`config.mk`:
```
export PLATFORM = ihp-sg13g2
export DESIGN_NAME = muldiv_unit
export DESIGN_NICKNAME = d
export VERILOG_FILES = /design/src/rtl/definitions_pkg.sv /design/src/rtl/muldiv_unit.sv
export SDC_FILE = /design/constraint.sdc
export NUM_CORES = 1
export LEC_CHECK = 0
export ABC_CLOCK_PERIOD_IN_PS = 3700
export CAP_MARGIN = 0
export CELL_PAD_IN_SITES_DETAIL_PLACEMENT = 1
export CELL_PAD_IN_SITES_GLOBAL_PLACEMENT = 1
export CORE_UTILIZATION = 51
export CTS_CLUSTER_DIAMETER = 200
export CTS_CLUSTER_SIZE = 6
export DETAILED_ROUTE_END_ITERATION = 8
export DONT_BUFFER_PORTS = 1
export PLACE_DENSITY = 0.92
export SYNTH_ARGS = -nofsm -noshare
export SYNTH_HDL_FRONTEND = slang
export SYNTH_SLANG_ARGS = --single-unit
```
`constraint.sdc`:
```
create_clock -name clk -period 3.7 [get_ports clk]
set_input_delay 0.37 -clock clk [delete_from_list [all_inputs] [get_ports clk]]
set_output_delay 0.37 -clock clk [all_outputs]
set_load 0.1 [all_outputs]
```
`src/rtl/definitions_pkg.sv`:
```
// Shared decode types for the execute stage: RV32M operation selector encoded as funct3.
package definitions_pkg;

  typedef enum logic [2:0] {
    MD_MUL    = 3'b000,
    MD_MULH   = 3'b001,
    MD_MULHSU = 3'b010,
    MD_MULHU  = 3'b011,
    MD_DIV    = 3'b100,
    MD_DIVU   = 3'b101,
    MD_REM    = 3'b110,
    MD_REMU   = 3'b111
  } muldiv_e;

  // Kept outside the enum body so the 'x value cannot alias a legal encoding.
  localparam muldiv_e MD_XXX = muldiv_e'(3'bxxx);

  function automatic logic op_signed_a(input muldiv_e op);
    return op inside {MD_MULH, MD_MULHSU, MD_DIV, MD_REM};
  endfunction

  function automatic logic op_signed_b(input muldiv_e op);
    return op inside {MD_MULH, MD_DIV, MD_REM};
  endfunction

endpackage

```
`src/rtl/muldiv_unit.sv`:
```
// Iterative RV32M multiply/divide: shift-add multiply and restoring divide sharing
// one 2*XLEN working register, fixed XLEN-cycle latency, special cases in one cycle.
module muldiv_unit
  import definitions_pkg::*;
#(
  parameter int unsigned XLEN = 32
) (
  input  logic            clk,
  input  logic            rst,
  input  logic            start_i,
  input  logic            flush_i,
  input  muldiv_e         op_i,
  input  logic [XLEN-1:0] a_i,
  input  logic [XLEN-1:0] b_i,
  output logic            busy_o,
  output logic            done_o,
  output logic [XLEN-1:0] result_o
);

  localparam int unsigned CW = $clog2(XLEN + 1);

  localparam logic [1:0] S_IDLE = 2'd0;
  localparam logic [1:0] S_BUSY = 2'd1;
  localparam logic [1:0] S_DONE = 2'd2;

  logic [1:0]        state;
  logic [CW-1:0]     cnt;
  logic [2*XLEN-1:0] work;
  logic [XLEN-1:0]   opnd;
  muldiv_e           op_q;
  logic              neg_res;
  logic              neg_rem;
  logic [XLEN-1:0]   result_q;

  logic              accept;
  logic              a_neg, b_neg;
  logic [XLEN-1:0]   a_mag, b_mag;
  logic              div_zero, ovf, special;
  logic [XLEN-1:0]   special_res;

  logic [XLEN:0]     sum;
  logic [XLEN:0]     rem_sh;
  logic [XLEN:0]     diff;
  logic              ge;
  logic [2*XLEN-1:0] mul_nxt, div_nxt, work_nxt, prod;
  logic [XLEN-1:0]   quo, remd, final_res;

  assign accept = start_i && !flush_i && (state == S_IDLE || state == S_DONE);

  always_comb begin
    a_neg    = op_signed_a(op_i) && a_i[XLEN-1];
    b_neg    = op_signed_b(op_i) && b_i[XLEN-1];
    a_mag    = a_neg ? -a_i : a_i;
    b_mag    = b_neg ? -b_i : b_i;
    div_zero = op_i[2] && (b_i == '0);
    ovf      = (op_i == MD_DIV || op_i == MD_REM) &&
               (a_i == {1'b1, {(XLEN-1){1'b0}}}) && (b_i == '1);
    special  = div_zero || ovf;
    // op_i[1] distinguishes REM/REMU from DIV/DIVU within the divide group
    if (div_zero) special_res = op_i[1] ? a_i : '1;
    else          special_res = op_i[1] ? '0 : {1'b1, {(XLEN-1){1'b0}}};
  end

  always_comb begin
    sum     = {1'b0, work[2*XLEN-1:XLEN]} + (work[0] ? {1'b0, opnd} : '0);
    mul_nxt = {sum, work[XLEN-1:1]};
    // The partial remainder stays below the divisor, so the shifted value fits in
    // XLEN+1 bits and the top bit of the difference is the borrow.
    rem_sh  = work[2*XLEN-1:XLEN-1];
    diff    = rem_sh - {1'b0, opnd};
    ge      = !diff[XLEN];
    div_nxt = {ge ? diff[XLEN-1:0] : rem_sh[XLEN-1:0], work[XLEN-2:0], ge};
    work_nxt = op_q[2] ? div_nxt : mul_nxt;

    prod = neg_res ? -work_nxt : work_nxt;
    quo  = neg_res ? -work_nxt[XLEN-1:0] : work_nxt[XLEN-1:0];
    remd = neg_rem ? -work_nxt[2*XLEN-1:XLEN] : work_nxt[2*XLEN-1:XLEN];
    case (op_q)
      MD_MUL:                       final_res = prod[XLEN-1:0];
      MD_MULH, MD_MULHSU, MD_MULHU: final_res = prod[2*XLEN-1:XLEN];
      MD_DIV, MD_DIVU:              final_res = quo;
      default:                      final_res = remd;
    endcase
  end

  always_ff @(posedge clk or posedge rst) begin
    if (rst) begin
      state    <= S_IDLE;
      cnt      <= '0;
      work     <= '0;
      opnd     <= '0;
      op_q     <= MD_MUL;
      neg_res  <= 1'b0;
      neg_rem  <= 1'b0;
      result_q <= '0;
    end else if (accept) begin
      op_q    <= op_i;
      opnd    <= op_i[2] ? b_mag : a_mag;
      work    <= {{XLEN{1'b0}}, op_i[2] ? a_mag : b_mag};
      neg_res <= a_neg ^ b_neg;
      neg_rem <= a_neg;
      cnt     <= '0;
      if (special) begin
        result_q <= special_res;
        state    <= S_DONE;
      end else begin
        state    <= S_BUSY;
      end
    end else if (flush_i) begin
      state <= S_IDLE;
    end else begin
      case (state)
        S_BUSY: begin
          work <= work_nxt;
          cnt  <= cnt + 1'b1;
          if (cnt == CW'(XLEN - 1)) begin
            result_q <= final_res;
            state    <= S_DONE;
          end
        end
        S_DONE:  state <= S_IDLE;
        S_IDLE:  state <= S_IDLE;
        default: state <= S_IDLE;
      endcase
    end
  end

  assign busy_o   = (state == S_BUSY);
  assign done_o   = (state == S_DONE);
  assign result_o = result_q;

endmodule

```
; After elaboration in Yosys (flattened, before gate mapping)
; Index checks and enable logic that the tools add are counted.
[totals]
register_bits = 141
inputBits = 71
out_inout_bits = 34
wordCells = 87
[classes]
bitwise_logic = 1
eq_ne = 17
n_mux = 30
n_reduce_logical = 23
n_addsub = 8
[op_table]
columns = operator, count
row1 = $mux W32, 16
row2 = $mux W64, 5
row3 = $neg A32 Y32, 4
row4 = $pmux W32 S3, 1
row5 = $eq A32 B32 Y1 const B, 2
row6 = $neg A64 Y64, 1
row7 = $add A32 B32 Y33, 1
row8 = $sub A33 B32 Y33, 1
row9 = $logic_not A32 Y1, 1
row10 = $mux W6, 3
row11 = $eq A3 B3 Y1 const B, 4
row12 = $mux W2, 5
row13 = $eq A3 B2 Y1 const B, 3
row14 = $logic_and A1 B1 Y1, 7
row15 = $add A6 B1 Y6 const B, 1
row16 = $eq A3 B1 Y1 const B, 2
row17 = $eq A6 B5 Y1 const B, 1
row18 = $ne A2 B1 Y1 const B, 2
row19 = $ne A4 B2 Y1 const B, 1
row20 = $reduce_and A4 Y1, 1
row21 = $reduce_bool A2 Y1, 2
row22 = $reduce_bool A4 Y1, 1
row23 = $logic_not A3 Y1, 1
row24 = $logic_or A1 B1 Y1, 3
row25 = 9 further kinds, 10

; Depth between registers and ports, before layout
; Gate-level depths: netlist (run 1).
[logic_depth]
ltp_word = 10
mapped_depth = 28
ltp_nobuf = 17

; Worst setup path after synthesis (run 1)
; OpenSTA, ideal clock, no wires.
[synth_timing]
path_type = register to register
from = register work[39]
to = register result_q[30] (netlist: result_o[30])
slack_ps = 514
period_less_slack_ps = 3186
stages_incl_launch_ff = 26
path_buffers = 8
setup_ps = 123
arrival_time_ps = 3063
required_ps = 3577
path_cell_list = dfrbpq_1 -> buf_4 -> nand2b_1 -> nand4_1 -> nor4_2 -> a221oi_1 -> or3_1 -> buf_8 -> nand4_1 -> nand4_1 -> buf_8 -> a22oi_1 -> buf_4 -> mux2_1 -> a221oi_1 -> nand4_1 -> buf_4 -> nor4_2 -> buf_4 -> and4_1 -> buf_4 -> nand3_1 -> buf_1 -> and3_1 -> a221oi_1 -> nand3b_1
[synth_via]
elab_chain_cells = 10
word_cells_on_any_way = 16
cone_classes = 5 x add/sub / 10 x mux / 1 x reduce/logical
[synth_rtl]
columns = element, line_no
row1 = start: declaration, muldiv_unit.sv:28  ; logic [2*XLEN-1:0] work;
row2 = start signal: assignment, muldiv_unit.sv:99  ; work <= {{XLEN{1'b0}}, op_i[2] ? a_mag : b_mag};
row3 = start signal: assignment, muldiv_unit.sv:114  ; work <= work_nxt;
row4 = $sub A33 B32 Y33, muldiv_unit.sv:70  ; diff = rem_sh - {1'b0, opnd};
row5 = $mux W32 or $logic_not A1 Y1 (tied branches), "muldiv_unit.sv:72, muldiv_unit.sv:71"
row6 = $mux W64 (*), muldiv_unit.sv:73  ; work_nxt = op_q[2] ? div_nxt : mul_nxt;
row7 = $neg A64 Y64 (tied with other cells), muldiv_unit.sv:75  ; prod = neg_res ? -work_nxt : work_nxt;
row8 = $mux W64 (tied with other cells), muldiv_unit.sv:75
row9 = $pmux W32 S3 (*), muldiv_unit.sv:78  ; case (op_q)
row10 = $mux W32 (*), muldiv_unit.sv:116  ; if (cnt == CW'(XLEN - 1)) begin
row11 = $mux W32 (*), muldiv_unit.sv:112  ; case (state)
row12 = $mux W32 (*), muldiv_unit.sv:109  ; end else if (flush_i) begin
row13 = $mux W32 (*), muldiv_unit.sv:96  ; end else if (accept) begin
row14 = end signal: assignment, muldiv_unit.sv:104  ; result_q <= special_res;
row15 = end signal: assignment, muldiv_unit.sv:117  ; result_q <= final_res;
row16 = end: declaration, muldiv_unit.sv:33  ; logic [XLEN-1:0] result_q;
; Mark *: on every way between the ends. The rest lies on a longest branch, timed or not. The select of a mux whose other input is x is not followed.
; A chain may end at the register's enable or synchronous reset.

; Worst setup path after layout (run 1)
[layout_timing]
from = register work[50]
to = register result_q[21] (netlist: result_o[21])
; Same word-level chain as after synthesis.

==> results.md, run 1 <==
- Status: finished with violations
- Failing checks: fanout limit, setup timing
- Synth Cell Area: 32800 sq um
- CP startpoint kind: flip-flop
- Rows: 66
- Antenna viol nets, final: 0
- Skew final: 0.0135 ns
- Area delta synth->final: 7.61%
- Max-cap violation count: 0
- Largest net degree at the start of global routing: 79
- Sink Count: 141
- Crit. End Element: flip-flop
- RSZ-0062 raised after global routing: yes
- Main synth FF type: dfrbpq_1
- Hold Violations, Final: 0
- Vias in the first global route: 22.8k
- Avg Cell Area, Syn: 11.9 sq um
- Syn Inst Count: 2760
- Routed WL: 151000 um
- Hold path depth: 2
- Total CTS buffers: 49
- Seq cells post-synth: 141
- GRT overflow: 0
- Worst-path clk slew: 0.03 ns
- Post-route minimum period: 4.15 ns
- CP Class: reg -> reg
- Final Setup Violations: 31
- Most common cell in the netlist: nand2_1
- First-pass GRT wire length: 190000 um
- GRT Overall Usage: 0.199
- Worst Path Arrival: 4.41 ns
- I/O Pins: 105
- Worst Path Required: 3.96 ns
- Area contributors post-synth: dfrbpq_1 21%, o21ai_1 8.3%, nand2_1 7.1%, xnor2_1 6.0%, mux2_1 5.7%
- H-tree Lvls: 5
- Residual DRC: 0
- Chip width: 289 um
- DR WL/cell: 51.6 um
- Detail Placement HPWL: 84700 um
- Share of layout cells above drive strength 1: 0.0814
- Worst Path Max Fanout: 8
- Slew Limit Fails: 0
- Worst skew pair latency: 0.40 ns
- Tap cells: 0
- Crit share post-route: 1.12
- IO buf count: 0
- # nets final: 2984
- Worst reg-to-reg path cell count: 25
- Synth Net Count: 2831
- DRT Pass-1 Iters: 6
- Final Cell Area: 35300 sq um
- DRT iter0 DRCs: 4692
- Bufs on Longest Clock Path: 3
- Most frequent cells after synthesis: 323 x nand2_1, 301 x o21ai_1, 255 x buf_1
- Post-synthesis sequential area ratio: 0.211
- # diodes: 0
- Max-fanout violation count: 1
- Final setup TNS: -8.23 ns
- Synth unique cells: 36
- Initial core utilization: 0.520
- Post-route setup slack: -0.449 ns
- Die area: 83300 sq um
- Core area: 63100 sq um
- Maximum VDD drop: 13.9 mV
- Chip height: 289 um
- Root Buffer: buf_8
- FILL cells: 4689
- Placed Instance Area: 31900 sq um
- Ys Warns: 1
- Pleak: 1530 nW
- DR vias/cell: 9.27
- Least-Margin Pin Slew: 0.844 ns
- Yosys top cell by area: dfrbpq_1
- CTS tree: done
- Slew Limit Headroom: 0.664
- Via count: 27.1k
- Max Fclk: 241 MHz
- PD cells: 382 nW/um^2
- GP Congestion: 0.607
- Yosys top cell area share: 0.211
- Initial antenna violation count: 1
- Class of the worst hold path: in -> reg
[final timing paths]
| check | startpoint | end | slack (ns) |
|---|---|---|---|
| hold reg to reg | work[52] | work[52] | 0.33 |
| hold / removal | b_i[0] | work[0] | 0.17 |
| setup reg to reg | work[50] | result_o[21] | -0.45 |
| max in group asynchronous | rst | opnd[17] | 2.30 |
| setup / recovery | work[50] | result_o[21] | -0.45 |
| min in group asynchronous | rst | result_o[16] | 0.43 |
[worst max-delay path, stage by stage (launching register included)]
cell and delay, ns:
dfrbpq_1 0.24, xor2_1 0.17, nor4_2 0.16, buf_2 0.14, buf_1 0.10, nand2_1 0.11, inv_1 0.12, a221oi_1 0.10
buf_2 0.14, buf_1 0.10, a21o_1 0.16, a221oi_1 0.20, xnor2_1 0.20, buf_8 0.14, nand2_1 0.12, a221oi_1 0.22
nand4_1 0.14, buf_2 0.15, buf_1 0.15, nor4_1 0.23, buf_1 0.18, nand3_1 0.14, nand2_1 0.10, xor2_1 0.16
a221oi_1 0.23, o21ai_1 0.09
[what timing repair did]
item                                    in CTS  in global routing
pin swaps                                   11                111
gates resized for setup                     11                124
setup buffers                               28                143
hold buffers                                 0                  0
endpoints found under the setup margin      28                 34
[stage by stage]
step / util / hold WS, ns / total power, W / instances / worst slack, ns
2_1_floorplan: - / 0.308 / 0.00755 / 2760 / 0.514
3_3_place_gp: 0.505 / 0.298 / 0.00872 / 2704 / 0.0561
3_5_place_dp: 0.505 / 0.315 / 0.00906 / 2704 / -0.192
4_1_cts: 0.535 / 0.155 / 0.0115 / 2794 / 0.00362
5_1_grt: 0.559 / 0.162 / 0.0137 / 2924 / -0.469
6_report: 0.559 / 0.171 / 0.0135 / 2924 / -0.449
[layout make-up]
| type | count | area, sq um | area share |
|---|---|---|---|
| sequential | 141 | 6970 | 0.198 |
| clock inverter | 13 | 70.8 | 0.00201 |
| multi-input combinational | 2154 | 22400 | 0.636 |
| timing repair buffer | 474 | 3800 | 0.108 |
| clock buffer | 49 | 1500 | 0.0426 |
| inverter | 93 | 508 | 0.0144 |
[where the power goes]
part,switching [W],internal (W)
logic,0.00558,0.00284
registers,0.000437,0.00258
clock network,0.000748,0.00130
[cell families (layout without fill, tap and decap cells)]
logic type,count (synthesis),count (layout),synth area share
XOR/XNOR,208,208,0.0921
multiplexers,103,103,0.0570
buffers and inverters,465,629,0.115
AO/OA/AOI/OAI,682,682,0.209
flip-flops,141,141,0.211
AND/OR/NAND/NOR,1161,1161,0.316
[registers in the layout (all words and copies together), names as in the netlist]
signal	flops
neg_res	1
opnd	32
cnt	6
result_o	32
neg_rem	1
state	2
op_q	3
work	64
[placed cells by master (no fill, tap or decap), drive strengths merged, types with 87 or more instances in the layout]
master,synthesis,routed
dfrbpq,141,141
xnor2,136,136
nor3,92,92
mux2,103,103
a21oi,190,190
nor2,210,210
nand2,325,325
nand2b,87,87
inv,93,106
o21ai,301,301
buf,372,523
[metal layers]
metal   wire, um  GRT usage  vias to the layer above
Metal4     40400     0.0915                      337
Metal3     52500      0.249                     4294
Metal1         -          -                     9848
Metal2     55700      0.492                    12600
Metal5      2120    0.00172                        -
Power figures use the tool's default switching activity.
==> run 2: changes to the inputs <==
--- a/config.mk
+++ b/config.mk
@@ -15,6 +15,8 @@
 export DETAILED_ROUTE_END_ITERATION = 8
 export DONT_BUFFER_PORTS = 1
 export PLACE_DENSITY = 0.92
+export REMOVE_ABC_BUFFERS = 1
+export SKIP_CTS_REPAIR_TIMING = 1
 export SYNTH_ARGS = -nofsm -noshare
 export SYNTH_HDL_FRONTEND = slang
 export SYNTH_SLANG_ARGS = --single-unit
==> run 2 against run 1 <==
Against the previous run:
- the run still ends with fanout limit, setup timing unresolved
- register-to-register slack improved by 0.09 ns
- core utilization fell by 1.3 points
- maximum frequency rose by 2.2%
- critical path depth fell by 3
- sequential share of layout area rose by 0.38 points
- clock power fell by 2%
- setup slack improved by 0.091 ns
- critical endpoint is now result_o[31]
==> results.md, run 2 (synthesis gave the netlist of run 1 again) <==
- IO buf count: 0 (unchanged)
- Largest register by flop count: work
- Crit share post-route: 1.10 (-0.0245)
- Hold Violations, Final: 0 (unchanged)
- Antenna viol nets, final: 0 (unchanged)
- I/O Pins: 105 (unchanged)
- Dpl ws: -0.125 ns (+0.0671 ns)
- Root Buffer: buf_8
- Worst skew pair latency: 0.40 ns (about the same)
- RSZ-0062 raised after global routing: yes
- Worst Path Required: 3.95 ns (about the same)
- DR WL/cell: 45.8 um (-11%)
- Routed WL: 130000 um (-13%)
- Die area: 83300 sq um (unchanged)
- Family with the most delay on the worst path: simple AND/OR/NAND/NOR gates
- # diodes: 0 (unchanged)
- Failing checks: fanout limit, setup timing
- Detail Placement HPWL: 80900 um (-4.4%)
- First-pass GRT wire length: 168000 um (-12%)
- Slowest Stage Delay on Critical Path: 0.32 ns (+0.08 ns)
- Slew Limit Headroom: 0.664 (about the same)
- Least-Margin Pin Slew: 0.842 ns (-0.00138 ns)
- Vias in the first global route: 21.4k (-6.1%)
- Status: finished with violations
- Crit path cell chain: inv_1, o21ai_1, and2_1, a21oi_1, a221oi_1, buf_2, nand4_1, nand4_1, a22oi_1, buf_8, or2_1, a221oi_1, nand4_1, buf_4, buf_1, nor4_2, and4_2, nand3_1, buf_2, or2_1, and4_1, a21oi_1
- Initial antenna violation count: 0 (-1)
- Worst Path Arrival: 4.31 ns (-0.10 ns)
- H-tree Lvls: 5 (unchanged)
- CP startpoint kind: flip-flop
- DRT Pass-1 Iters: 5 (-1)
- Tap cells: 0 (unchanged)
- GRT overflow: 0 (unchanged)
- Maximum VDD drop: 7.57 mV (-45%)
- Largest net degree at the start of global routing: 79 (unchanged)
- Total CTS buffers: 49 (unchanged)
- Post-route minimum period: 4.06 ns (-0.0906 ns)
- CP Class: reg -> reg
- Area delta synth->final: 5.02%
- Sink Count: 141 (unchanged)
- Residual DRC: 0 (unchanged)
- Initial core utilization: 0.520 (unchanged)
- # nets final: 2909 (-2.5%)
- Worst Path Max Fanout: 8 (unchanged)
- Commonest non-fill, non-tap cell in the layout: buf_1
- Rows: 66 (unchanged)
- Commonest non-fill, non-tap cells in the layout: 347 x buf_1, 323 x nand2_1, 301 x o21ai_1
- Worst-path clk slew: 0.03 ns (about the same)
- Share of layout cells above drive strength 1: 0.0593 (-0.0221)
- Bufs on Longest Clock Path: 3 (unchanged)
- Chip height: 289 um (unchanged)
- Slowest cell on crit path: and4_2
- Max-fanout violation count: 1 (unchanged)
- Max-cap violation count: 0 (unchanged)
- Chip width: 289 um (unchanged)
- Max reg flops: 64 (unchanged)
- Class of the worst hold path: in -> reg
- DR vias/cell: 8.72 (-5.9%)
- Via count: 24.9k (-8.3%)
- Core area: 63100 sq um (unchanged)
- Crit. End Element: flip-flop
- Post-route setup slack: -0.358 ns (+0.0906 ns)
- Crit-path most repeated cell: nand4_1
- GP Congestion: 0.562 (-7.4%)
- DRT iter0 DRCs: 3508 (-25%)
- CP bufs+invs: 6 (-3)
- PD cells: 362 nW/um^2 (-5.4%)
- Final Setup Violations: 32 (+3.2%)
- Final Total Pwr: 0.0125 W (-7.7%)
- Max Fclk: 246 MHz (+2.2%)
- Pleak: 1600 nW (+4.2%)
- Slew Limit Fails: 0 (unchanged)
- Skew final: 0.0151 ns (+0.00166 ns)
- GRT Overall Usage: 0.173 (-0.0265)
- CTS tree: done
==> run 2: cell types whose count changed in the layout (fill, tap and decap cells not counted), sizes merged <==
cell,delta
buf,-75
==> run 2: final cells by class <==
| class | count | area [sq um] |
|---|---|---|
| fillers | 4721 | 28700 |
| flip-flops and latches | 141 | 6930 |
| repair buffers | 399 | 3150 |
| inverters | 93 | 512 |
| clock inverters | 13 | 70.8 |
| clock buffers | 49 | 1500 |
| multi-input cells | 2154 | 22300 |
==> run 2: through the flow <==
stage	hold slack, ns	TNS (ns)	util	instances	cell area, sq um
finish	0.147	-6.87	0.546	2849	34400
global route	0.105	-8.90	0.546	2849	34400
CTS	0.135	-7.25	0.530	2758	33400
detailed placement	0.313	-1.18	0.505	2696	31900
global placement	0.293	0	0.505	2696	31900
floorplan	0.294	-32.61	-	2388	29500
==> run 2: path summary, 6_finish.rpt <==
check / from / endpoint / slack (ns) / cells past startpoint
worst max-delay path: opnd[13] / result_o[31] / -0.36 / 22
worst min-delay path: a_i[28] / result_o[28] / 0.15 / 2
worst max register to register: opnd[13] / result_o[31] / -0.36 / 22
worst min register to register: opnd[1] / opnd[1] / 0.34 / 2
max in group asynchronous: rst / result_o[11] / 2.17 / 5
min in group asynchronous: rst / cnt[2] / 0.24 / 1
==> run 2: routing by layer <==
layer	global-route usage	up-vias	wire (um)
Metal5	0.000736	-	1190
Metal4	0.0575	195	28200
Metal3	0.230	3157	48400
Metal2	0.431	11800	52700
Metal1	-	9712	-
==> run 2: report_power, final <==
group	total, W	switching (W)	internal (W)
combinational	0.00750	0.00491	0.00259
sequential	0.00295	0.000389	0.00256
clock	0.00200	0.000704	0.00130
total	0.0125	0.00601	0.00644
==> run 2: worst reg2reg max path: cells and delay by family, from the launching register on <==
family	cells	stage delay, ns
AO/OA/AOI/OAI	6	0.96
buffers and inverters	6	0.90
flip-flops	1	0.29
AND/OR/NAND/NOR	10	1.79
==> run 3: changes to the inputs <==
==> constraint.sdc (replaced) <==
create_clock -name clk -period 3.7 [get_ports clk]
set_input_delay 0.185 -clock clk [delete_from_list [all_inputs] [get_ports clk]]
set_output_delay 0.185 -clock clk [all_outputs]
set_load 0.1 [all_outputs]
==> run 3 against run 2 <==
Against the previous run:
- hold slack lost 0.14 ns
- combinational power shrank 2%
- sequential power barely moved
- maximum frequency grew 1.3%
- sequential share of layout area increased by 0.091 points
- final cell count down 0.60%
- largest power group unchanged
- the flow still finishes with violations (fanout limit, setup timing)
- die area unchanged
==> results.md, run 3 (synthesis gave the netlist of run 1 again) <==
- DRT Pass-1 Iters: 5 (unchanged)
- GP Congestion: 0.571 (+1.6%)
- FF-to-FF End: result_o[21]
- RSZ-0062 raised after global routing: yes
- CP startpoint kind: flip-flop
- Hold Violations, Final: 0 (unchanged)
- Post-route setup slack: -0.307 ns (+0.0514 ns)
- DR WL/cell: 46.6 um (+1.7%)
- Core area: 63100 sq um (unchanged)
- Internal Power: 0.00634 W (-1.7%)
- H-tree Lvls: 5 (unchanged)
- Chip width: 289 um (unchanged)
- Area delta synth->final: 4.63%
- Metal4 wire length: 28500 um (+1.1%)
- Initial core utilization: 0.520 (unchanged)
- GRT Overall Usage: 0.175 (+0.00231)
- Clock power share: 0.164 (+0.003)
- Max-fanout violation count: 1 (unchanged)
- Vias in the first global route: 21.4k (-0.10%)
- Switching share of total power: 0.486 (+0.00327)
- Least-Margin Pin Slew: 0.846 ns (+0.00322 ns)
- Crit. End Element: flip-flop
- Worst-path clk slew: 0.03 ns (about the same)
- Crit. Startpoint: work[49]
- # diodes: 0 (unchanged)
- Final setup TNS: -5.98 ns (+0.894 ns)
- Commonest non-fill, non-tap cells in the layout: 331 x buf_1, 320 x nand2_1, 301 x o21ai_1
- Psw: 0.00598 W (-0.38%)
- Util after Layout: 0.544 (-0.00204)
- Root Buffer: buf_8
- Worst Hold Launch: op_i[1]
- # nets final: 2892 (-0.58%)
- First-pass GRT wire length: 169000 um (+0.97%)
- Maximum VDD drop: 8.61 mV (+14%)
- Initial antenna violation count: 0 (unchanged)
- IO buf count: 0 (unchanged)
- Failing checks: fanout limit, setup timing
- Worst reg-to-reg path cell count: 24 (+9.1%)
- Detail Placement HPWL: 81000 um (about the same)
- Class of the worst hold path: in -> reg
- DRT iter0 DRCs: 4012 (+14%)
- R2R setup slack: -0.31 ns (+0.05 ns)
- Final Setup Violations: 30 (-6.3%)
- Pleak: 1600 nW (+0.39%)
- Power share of the combinational group: 0.595 (-0.007)
- Worst Path Arrival: 4.25 ns (-0.06 ns)
- Post-route minimum period: 4.01 ns (-0.0514 ns)
- Hold path depth: 3 (+1)
- Reg-to-reg startpoint: work[49]
- PD cells: 359 nW/um^2 (-0.68%)
- Die area: 83300 sq um (unchanged)
- Tap cells: 0 (unchanged)
- Commonest non-fill, non-tap cell in the layout: buf_1
- Worst skew pair latency: 0.40 ns (about the same)
- Worst Path Max Fanout: 7 (-1)
- Max-cap violation count: 0 (unchanged)
- Max reg flops: 64 (unchanged)
- Worst Path Required: 3.94 ns (about the same)
- CTS tree: done
- Via count: 24.9k (-0.016%)
- DR vias/cell: 8.78 (+0.58%)
- Share of layout cells above drive strength 1: 0.0579 (-0.00141)
- Antenna viol nets, final: 0 (unchanged)
- Status: finished with violations
- Total CTS buffers: 49 (unchanged)
- Metal3 wire length: 48500 um (+0.20%)
- CP Class: reg -> reg
- Routed WL: 132000 um (+1.1%)
- I/O Pins: 105 (unchanged)
- Residual DRC: 0 (unchanged)
- Reg power frac: 0.241 (+0.004)
- Rows: 66 (unchanged)
- Largest register by flop count: work
- Chip height: 289 um (unchanged)
- Bufs on Longest Clock Path: 3 (unchanged)
- Max Fclk: 250 MHz (+1.3%)
- Slew Limit Headroom: 0.663 (-0.00128)
- GRT overflow: 0 (unchanged)
- Sink Count: 141 (unchanged)
- Skew final: 0.0183 ns (+0.00320 ns)
- Crit share post-route: 1.08 (-0.0139)
- Slew Limit Fails: 0 (unchanged)
- Wire length on Metal2: 53700 um (+1.9%)
- Hold Path Sink: result_o[13]
- Largest net degree at the start of global routing: 79 (unchanged)
run 3: power groups by stage:
stage	Sequential, W	Combinational, W	Clock (W)
after floorplan	0.00304	0.00379	0
after global placement	0.00285	0.00565	0
after detailed placement	0.00289	0.00595	0
after CTS	0.00290	0.00631	0.00193
after global routing	0.00299	0.00761	0.00206
final	0.00297	0.00733	0.00202
run 3: how the worst max path moves through the flow:
| stage | end | slack (ns) | cells past startpoint |
|---|---|---|---|
| after floorplan | result_o[31] | -1.34 | 13 |
| after global placement | result_o[5] | 0.11 | 17 |
| after detailed placement | result_o[20] | -0.1 | 20 |
| after CTS | result_o[24] | -0.31 | 20 |
| after global routing | result_o[30] | -0.36 | 24 |
| final | result_o[21] | -0.31 | 24 |
run 3: critical path: stages (launching register included):
cell and delay (ns):
dfrbpq_1 0.27, xor2_1 0.21, buf_1 0.11, nor3_1 0.15, a21oi_1 0.13, o21ai_1 0.15, a221oi_1 0.14, buf_2 0.14
buf_1 0.08, and3_1 0.09, a221oi_1 0.22, a22oi_1 0.18, buf_8 0.13, buf_2 0.11, buf_4 0.11, nor4_1 0.19
nand3b_1 0.17, buf_1 0.20, and4_1 0.22, and3_1 0.17, nand3_1 0.12, nand2_1 0.11, xor2_1 0.20, a221oi_1 0.12
o21ai_1 0.11
run 3: layout make-up:
type,instances,area (sq um)
clock buffer,49,1500
multi-input combinational,2154,22300
sequential,141,6940
fill,4717,28800
clock inverter,13,70.8
timing repair buffer,382,3010
inverter,93,508
run 3: per-stage QoR:
step	total power, W	hold slack (ns)	cells	setup slack (ns)	instance area, sq um
after floorplan	0.00683	0.281	2388	-1.34	29500
after global placement	0.00850	0.300	2690	0.113	31800
after detailed placement	0.00884	0.303	2690	-0.0997	31800
after CTS	0.0111	-0.0383	2752	-0.306	33400
after global routing	0.0127	0.0184	2832	-0.361	34300
final	0.0123	0.00368	2832	-0.307	34300
run 3: metal layers:
| layer | part of all wire | global-route usage | vias up |
|---|---|---|---|
| Metal2 | 0.41 | 0.441 | 11800 |
| Metal1 | - | - | 9670 |
| Metal5 | 0.0093 | 0.000818 | - |
| Metal3 | 0.37 | 0.234 | 3164 |
| Metal4 | 0.22 | 0.0523 | 202 |
